**src/rtl/fifo_async_rd_stream.sv**
```systemverilog
// fifo_async_rd_stream
// Read-side adapter for the async FIFO, living entirely in the read-clock domain.
// It issues FIFO reads only when a buffer slot is guaranteed for the returning
// beat. That credit check is what turns the FIFO's non-stallable 1-cycle read
// data into a valid/ready stream with full backpressure.
module fifo_async_rd_stream #(
    parameter int BITWIDTH  = 32,
    parameter int BUF_DEPTH = 4
) (
    input  logic                       CLK,
    input  logic                       RST,
    input  logic                       FIFO_EMPTY,
    output logic                       FIFO_R_EN,
    input  logic [BITWIDTH-1:0]        FIFO_DATA,
    input  logic                       FIFO_DATA_VALID,
    output logic [BITWIDTH-1:0]        M_DATA,
    output logic                       M_VALID,
    input  logic                       M_READY,
    output logic [$clog2(BUF_DEPTH):0] BUF_LEVEL,
    output logic                       ERR
);

    localparam int PTR_W = $clog2(BUF_DEPTH);
    localparam int CNT_W = PTR_W + 1;
    localparam int SUM_W = PTR_W + 2;
    localparam logic [CNT_W-1:0] DEPTH_CNT = CNT_W'(BUF_DEPTH);
    localparam logic [SUM_W-1:0] DEPTH_SUM = SUM_W'(BUF_DEPTH);

    logic [PTR_W-1:0]    wrPtr_q, wrPtr_d;
    logic [PTR_W-1:0]    rdPtr_q, rdPtr_d;
    logic [CNT_W-1:0]    count_q, count_d;
    logic                inflight_q, inflight_d;
    logic                err_q, err_d;
    logic [BITWIDTH-1:0] mem_q [BUF_DEPTH];

    logic                req;
    logic                pop;
    logic                push;
    logic [SUM_W-1:0]    creditSum;

    // Stream outputs come straight from registered state, so there is no path from FIFO_DATA
    always_comb begin
        M_VALID   = (count_q != '0);
        M_DATA    = M_VALID ? mem_q[rdPtr_q] : '0;
        BUF_LEVEL = count_q;
        ERR       = err_q;
    end

    // Handshakes plus the credit check: a read may issue only if its data is certain to find a free slot
    always_comb begin
        pop       = M_VALID && M_READY;
        push      = FIFO_DATA_VALID && inflight_q;
        creditSum = SUM_W'(count_q) + SUM_W'(inflight_q) - SUM_W'(pop);
        FIFO_R_EN = !RST && !FIFO_EMPTY && (creditSum < DEPTH_SUM);
        req       = FIFO_R_EN && !FIFO_EMPTY;
    end

    // Next-state for pointers, occupancy, outstanding-read flag and sticky error
    always_comb begin
        wrPtr_d    = wrPtr_q;
        rdPtr_d    = rdPtr_q;
        inflight_d = req;
        count_d    = count_q + CNT_W'(push) - CNT_W'(pop);
        err_d      = err_q || (FIFO_DATA_VALID && !inflight_q);
        if (push) begin
            wrPtr_d = wrPtr_q + PTR_W'(1);
        end
        if (pop) begin
            rdPtr_d = rdPtr_q + PTR_W'(1);
        end
    end

    // Control state register; reset drops buffered and in-flight beats
    always_ff @(posedge CLK) begin
        if (RST) begin
            wrPtr_q    <= '0;
            rdPtr_q    <= '0;
            count_q    <= '0;
            inflight_q <= 1'b0;
            err_q      <= 1'b0;
        end else begin
            wrPtr_q    <= wrPtr_d;
            rdPtr_q    <= rdPtr_d;
            count_q    <= count_d;
            inflight_q <= inflight_d;
            err_q      <= err_d;
        end
    end

    // Buffer storage is left unreset; only the pointers and count decide what is valid
    always_ff @(posedge CLK) begin
        if (push) begin
            mem_q[wrPtr_q] <= FIFO_DATA;
        end
    end

    // The credit rule must prevent a push into a full buffer
    assert property (@(posedge CLK) disable iff (RST) !(push && count_q == DEPTH_CNT && !pop));

endmodule

```
**config.mk**
```make
export PLATFORM = ihp-sg13g2
export DESIGN_NAME = fifo_async_rd_stream
export DESIGN_NICKNAME = d
export VERILOG_FILES = /design/src/rtl/fifo_async_rd_stream.sv
export SDC_FILE = /design/constraint.sdc
export NUM_CORES = 1
export LEC_CHECK = 0
export BUFFER_PORTS_ARGS = -buffer_cell sg13g2_buf_2
export CORE_MARGIN = 20
export CORE_UTILIZATION = 55
export DETAILED_ROUTE_END_ITERATION = 7
export MAX_ROUTING_LAYER = Metal4
export PLACE_DENSITY = 0.78
export SLEW_MARGIN = 10
export SYNTH_ARGS = -nofsm -noshare
export SYNTH_HDL_FRONTEND = slang
export SYNTH_SLANG_ARGS = --single-unit
```
**constraint.sdc**
```tcl
create_clock -name CLK -period 1.4 [get_ports CLK]
set_clock_uncertainty 0.2 [all_clocks]
set_input_delay 0.07 -clock CLK [delete_from_list [all_inputs] [get_ports CLK]]
set_output_delay 0.07 -clock CLK [all_outputs]
set_load 0.02 [all_outputs]
```
==> results of run 1 <==
-- power by group through the flow --
stage          Combinational (mW)  Sequential (mW)  Clock (mW)
5_1_grt                      1.45             6.25        5.10
3_3_place_gp                 1.03             6.23           0
4_1_cts                      1.29             6.22        4.87
3_5_place_dp                 1.05             6.26           0
2_1_floorplan               0.790             6.18           0
6_report                     1.36             6.22        4.87
-- placed cells by master, fill, tap and decap left out, types with 2 or more instances in the layout --
cell / Yosys / final
a21oi_1: 5 / 4
a22oi_1: 2 / 2
and2_1: 33 / 24
and2_2: 1 / 10
buf_1: 9 / 22
buf_16: 1 / 20
buf_2: 6 / 60
buf_4: 6 / 5
buf_8: 10 / 77
dfrbpq_1: 139 / 137
dfrbpq_2: 0 / 2
dlygate4sd3_1: 0 / 38
inv_1: 4 / 15
mux2_1: 128 / 128
mux4_1: 32 / 32
nand2_2: 2 / 2
nand2b_1: 2 / 2
nand3_1: 2 / 2
nor2_1: 10 / 10
nor3_1: 3 / 2
nor3_2: 2 / 3
o21ai_1: 3 / 3
tiehi: 1 / 139
xnor2_1: 4 / 4
xor2_1: 2 / 2
-- cell families (layout without fill, tap and decap cells) --
group                     Yosys count  after routing
DFF                               139            139
buffers and inverters              36            237
xor gates and xnor gates            6              6
AOI/OAI and AO/OA                  10             10
muxes                             161            161
and+or+nand+nor                    61             61
other                               1            139
-- registers in the layout (all words and copies together) (netlist names), named ones only --
| signal | cells |
|---|---|
| inflight_q | 1 |
| mem_q | 128 |
| rdPtr_q | 2 |
| ERR | 1 |
| BUF_LEVEL | 3 |
| wrPtr_q | 2 |
-- synth_stat cells --
cell type	count	share of area, %
or3_1	1	0.11
nor3_1	3	0.23
xnor2_1	4	0.50
buf_16	1	0.39
and2_1	33	2.6
a21oi_1	5	0.39
nand2_1	1	0.062
buf_1	9	0.56
mux4_1	32	10
nor3_2	2	0.28
dfrbpq_1	139	59
inv_1	4	0.19
xor2_1	2	0.25
mux2_1	128	20
a22oi_1	2	0.19
nand2b_1	2	0.16
nand2_2	2	0.19
mux2_2	1	0.17
and4_1	1	0.12
and2_2	1	0.094
nor2b_1	1	0.078
buf_8	10	2.0
tiehi	1	0.062
nor2_1	10	0.62
nor2_2	1	0.094
nor4_1	1	0.094
buf_2	6	0.47
nand3_1	2	0.16
o21ai_1	3	0.23
buf_4	6	0.75
-- worst max-delay path, cell delays in order (launching register included) --
cell and delay (ns):
dfrbpq_2 0.20, buf_8 0.10, buf_16 0.09, mux4_1 0.24
and2_2 0.10, buf_8 0.08
-- layout make-up --
cell class | instances | area (um2)
Tie cell | 139 | 1010
Inverter | 4 | 21.8
Fill cell | 652 | 3910
Clock inverter | 11 | 59.9
Timing Repair Buffer | 173 | 2620
Sequential cell | 139 | 6810
Clock buffer | 49 | 1500
Multi-Input combinational cell | 238 | 4340
-- path summary, 6_finish.rpt --
kind                              to  slack (ns)  cells after the start                  start
min reg2reg           ERR$_SDFF_PP0_        0.08                      2         ERR$_SDFF_PP0_
min          wrPtr_q[1]$_SDFFE_PP0P_        0.05                      3                    RST
max reg2reg  wrPtr_q[0]$_SDFFE_PP0P_        0.07                      5  inflight_q$_SDFF_PP0_
max                       M_DATA[18]       -0.05                      5              flip-flop
-- stage by stage --
step                total power [mW]  hold WS (ns)  cells
finish                          12.4        0.0451    753
CTS                             12.4        0.0394    748
global route                    12.8        0.0535    753
detailed placement              7.30        0.0100    643
global placement                7.26       0.00944    643
floorplan                       6.97       -0.0713    552
-- routing by layer --
| metal | track usage, % | share of wire [%] |
|---|---|---|
| Metal3 | 13.1 | 42 |
| Metal4 | 0.303 | 1.1 |
| Metal2 | 20.6 | 57 |
| Metal5 | - | 0 |
-- repair_timing --
item                                    CTS  global route
setup buffers                             7             6
pin swaps                                19            10
endpoints found under the setup margin   34            33
hold buffers                             38             0
hold endpoints to repair                139             0
gates resized for setup                  55            20
==> results.json, run 1 <==
{
  "area_growth_pct": 40.7,
  "power.density_nw_per_um2": 761,
  "critPathMaxFanout": 8,
  "htree_levels": 5,
  "port_buffers": 74,
  "max_slew_margin_pct": 93.1,
  "synth_compound_area_share_pct": 0.810,
  "vias_per_cell": 5.44,
  "hp-class": "in -> reg",
  "start_util_pct": 57.4,
  "die_h_um": 185,
  "status": "finished, violations left",
  "clock_power_share_pct": 39.1,
  "grt_max_degree": 17,
  "netlist_area_um2": 11600,
  "dpl.hpwl_um": 14200,
  "peakVddDrop_mv": 10.7,
  "taps": 0,
  "yosysWarnings": 1,
  "path_clk_slew_ns": 0.03,
  "clk_path_buf_depth": 3,
  "fin_area_um2": 16400,
  "tightest_slew_ns": 0.174,
  "synthSimpleGateAreaFrac_pct": 4.87,
  "nNetsFinal": 781,
  "finalHoldViolations": 0,
  "synth_comb_area_leader": "multiplexers",
  "route.metal4.wl_um": 230,
  "route.detailed.drc": 0,
  "drv_slew": 0,
  "power.switching_mw": 2.12,
  "end_kind": "output port",
  "power_frac_comb_pct": 11.0,
  "p_int_mw": 10.3,
  "switching_share_pct": 17.0,
  "synthMuxAreaShare_pct": 30.6,
  "synth_xor_xnor_area_share_pct": 0.748,
  "io_pins": 75,
  "clock-root-buffer": "buf_8",
  "grt_usage_pct": 11.5,
  "drv_fanout": 1,
  "grt_pass1_vias": 4798,
  "synth_cell_types": 30,
  "antenna_found_initial": 0,
  "violations": "max-fanout violations, negative setup slack",
  "grt_first_pass_wirelength_um": 32400,
  "antenna_left": 0,
  "num_rows": 37,
  "dr_wl_metal3_um": 8990,
  "p_leak_nw": 421,
  "setup_viol": 24,
  "worst_slack_ns": -0.0515,
  "vias": 4097,
  "cp-start-kind": "flip-flop",
  "drive_above_1_share_pct": 24.4,
  "place_area_um2": 13400,
  "fin_util_pct": 80.7,
  "coreArea_um2": 20300,
  "required_ns": 1.13,
  "min_period_over_period_pct": 104,
  "first_pass_iters": 4,
  "insertion_delay_ns": 0.36,
  "die_area_um2": 34400,
  "cp_data_arrival_time_ns": 1.18,
  "p_seq_share_pct": 50.0,
  "period_needed_ns": 1.45,
  "yosysSeqAreaShare_pct": 58.5,
  "wirelength_um": 21300,
  "diodes": 0,
  "drt_iter0_drc": 150,
  "overflow": 0,
  "drt-metal2-wl_um": 12100,
  "fin_tns_setup_ns": -0.600,
  "cts_buffers": 49,
  "dieWidth_um": 185,
  "drv_cap": 0,
  "syn_inst": 414,
  "rsz0062_at_grt": "yes",
  "wire_per_inst_um": 28.3,
  "cts_tree": "built",
  "cts.sinks": 139,
  "worstSetupPathType": "reg -> out",
  "fmax_mhz": 689,
  "ys_ff_latch": 139,
  "place_ws_ns": 0.111,
  "syn-mean-instance-area_um2": 28.1,
  "place_congestion": 0.622
}
(Power assumes the default switching activity.)
==> run 2, diff against run 1 <==
--- a/config.mk
+++ b/config.mk
@@ -7,10 +7,11 @@
 export LEC_CHECK = 0
 export BUFFER_PORTS_ARGS = -buffer_cell sg13g2_buf_2
 export CORE_MARGIN = 20
-export CORE_UTILIZATION = 55
+export CORE_UTILIZATION = 50
+export CTS_CLUSTER_SIZE = 6
 export DETAILED_ROUTE_END_ITERATION = 7
 export MAX_ROUTING_LAYER = Metal4
-export PLACE_DENSITY = 0.78
+export PLACE_DENSITY = 0.75
 export SLEW_MARGIN = 10
 export SYNTH_ARGS = -nofsm -noshare
 export SYNTH_HDL_FRONTEND = slang
==> constraint.sdc (replaced) <==
create_clock -name CLK -period 1.2 [get_ports CLK]
set_clock_uncertainty 0.2 [all_clocks]
set_input_delay 0.06 -clock CLK [delete_from_list [all_inputs] [get_ports CLK]]
set_output_delay 0.06 -clock CLK [all_outputs]
set_load 0.02 [all_outputs]
==> run 2 against run 1 <==
Effect of this change:
- the run still ends with max-fanout violations, negative setup slack unresolved
- first-iteration DRC count is 55% higher
- die area is 7.8% higher
- non-clock buffer count is 14 higher
- worst hold slack better by 0.0033 ns
- flip-flop and latch count stayed put
- count of clock-buffer cells in the layout stayed put
- sequential share of layout area is 1.6 points lower
- critical path depth stayed put
- cell count is 1.9% higher
- routed wire length is 1.1% higher
- worst setup slack worse by 0.22 ns
- critical path type unchanged
- critical endpoint is now M_DATA[10]
==> results.json, run 2 (synthesis gave the netlist of run 1 again) <==
{
  "cp_data_arrival_time_ns": 1.21,
  "worst_slack_ns": -0.268,
  "route.detailed.drc": 0,
  "largest_reg_flops": 128,
  "rsz0062_at_grt": "yes",
  "r2r_start": "inflight_q$_SDFF_PP0_",
  "hp-class": "in -> reg",
  "tightest_slew_ns": 0.176,
  "htree_levels": 5,
  "area_growth_pct": 46.4,
  "die_h_um": 193,
  "drt_iter0_drc": 233,
  "period_needed_ns": 1.47,
  "vias": 4180,
  "switching_share_pct": 16.8,
  "nNetsFinal": 795,
  "cts.sinks": 139,
  "grt_usage_pct": 10.7,
  "drv_fanout": 1,
  "cp-start-kind": "flip-flop",
  "port_buffers": 74,
  "max_slew_margin_pct": 93.0,
  "taps": 0,
  "first_pass_iters": 4,
  "power.density_nw_per_um2": 854,
  "clock_power_share_pct": 38.8,
  "final_cell_mix": "tiehi, dfrbpq_1, mux2_1",
  "dpl.hpwl_um": 14500,
  "clk_path_buf_depth": 3,
  "power.switching_mw": 2.45,
  "route.metal4.wl_um": 217,
  "place_congestion": 0.611,
  "drt-metal2-wl_um": 12800,
  "dr_wl_metal3_um": 8520,
  "path_clk_slew_ns": 0.03,
  "vias_per_cell": 5.45,
  "drv_cap": 0,
  "required_ns": 0.94,
  "io_pins": 75,
  "cts_buffers": 49,
  "power.total_mw": 14.6,
  "coreArea_um2": 22400,
  "wirelength_um": 21500,
  "peakVddDrop_mv": 6.61,
  "die_area_um2": 37100,
  "cts_tree": "built",
  "dieWidth_um": 193,
  "violations": "max-fanout violations, negative setup slack",
  "grt_first_pass_wirelength_um": 32500,
  "p_int_mw": 12.1,
  "setup_viol": 34,
  "finalHoldViolations": 0,
  "drive_above_1_share_pct": 25.9,
  "place_ws_ns": -0.0132,
  "status": "finished, violations left",
  "grt_pass1_vias": 4675,
  "grt_max_degree": 17,
  "p_seq_share_pct": 49.9,
  "fillers": 803,
  "antenna_found_initial": 0,
  "start_util_pct": 51.9,
  "critPathMaxFanout": 6,
  "fin_util_pct": 76.0,
  "p_leak_nw": 529,
  "insertion_delay_ns": 0.37,
  "min_period_over_period_pct": 122,
  "antenna_left": 0,
  "largest-register": "mem_q",
  "num_rows": 39,
  "fmax_mhz": 681,
  "worstSetupPathType": "reg -> out",
  "mostFrequentLayoutCell": "tiehi",
  "diodes": 0,
  "wire_per_inst_um": 28.1,
  "overflow": 0,
  "place_area_um2": 13600,
  "drv_slew": 0,
  "holdCritStartpoint": "RST",
  "clock-root-buffer": "buf_8",
  "fin_area_um2": 17000,
  "end_kind": "output port",
  "power_frac_comb_pct": 11.3
}
run 2: changes by cell type in the layout (fill, tap and decap cells not counted), sizes merged:
| cell | previous run | this run |
|---|---|---|
| buf | 184 | 199 |
| dlygate4sd3 | 38 | 37 |
run 2: layout make-up:
cell class                      instances  area (um2)  share of cell area, %
Inverter                                4        23.6                  0.138
Multi-Input combinational cell        238        4340                   25.5
Clock inverter                         11        59.9                  0.351
Sequential cell                       139        6820                   40.0
Clock buffer                           49        1500                   8.83
Timing Repair Buffer                  187        3280                   19.2
Tie cell                              139        1010                   5.92
run 2: per-layer routing:
layer	share of wire [%]	track usage [%]
Metal5	0	-
Metal4	1.0	0
Metal3	40	11.4
Metal2	59	20.5
run 2: timing repair:
action,in CTS,in global routing
setup endpoints to repair,51,136
gates resized for setup,39,54
gates cloned,0,0
hold endpoints to repair,139,0
setup buffers,10,21
pin swaps,10,24
hold buffers,37,0
run 2: stage by stage:
step                      TNS, ns  hold slack [ns]  cells
after global placement          0         -0.00189    641
after global routing       -10.82           0.0329    767
after detailed placement  -0.0587         -0.00492    641
final                       -7.37           0.0483    767
after CTS                   -8.75           0.0258    747
after floorplan                 0          -0.0813    552
run 2: power by group through the flow:
stage,registers (mW),clock network [mW],logic [mW]
after floorplan,7.21,0,0.922
after global placement,7.28,0,1.22
after detailed placement,7.30,0,1.25
after CTS,7.26,5.70,1.52
after global routing,7.30,5.92,1.75
final,7.26,5.65,1.64
run 2: path summary, 6_finish.rpt:
check / endpoint / slack [ns] / depth (start not counted)
hold / removal: wrPtr_q[1]$_SDFFE_PP0P_ / 0.05 / 3
setup reg to reg: mem_q[3][22]$_DFFE_PP_ / 0 / 6
setup / recovery: M_DATA[10] / -0.27 / 5
hold reg to reg: ERR$_SDFF_PP0_ / 0.10 / 2
run 2: worst max-delay path: stages, from the launching register on:
cell,delay [ns]
dfrbpq_2,0.21
buf_8,0.10
buf_8,0.10
mux4_1,0.25
and2_1,0.09
buf_2,0.09
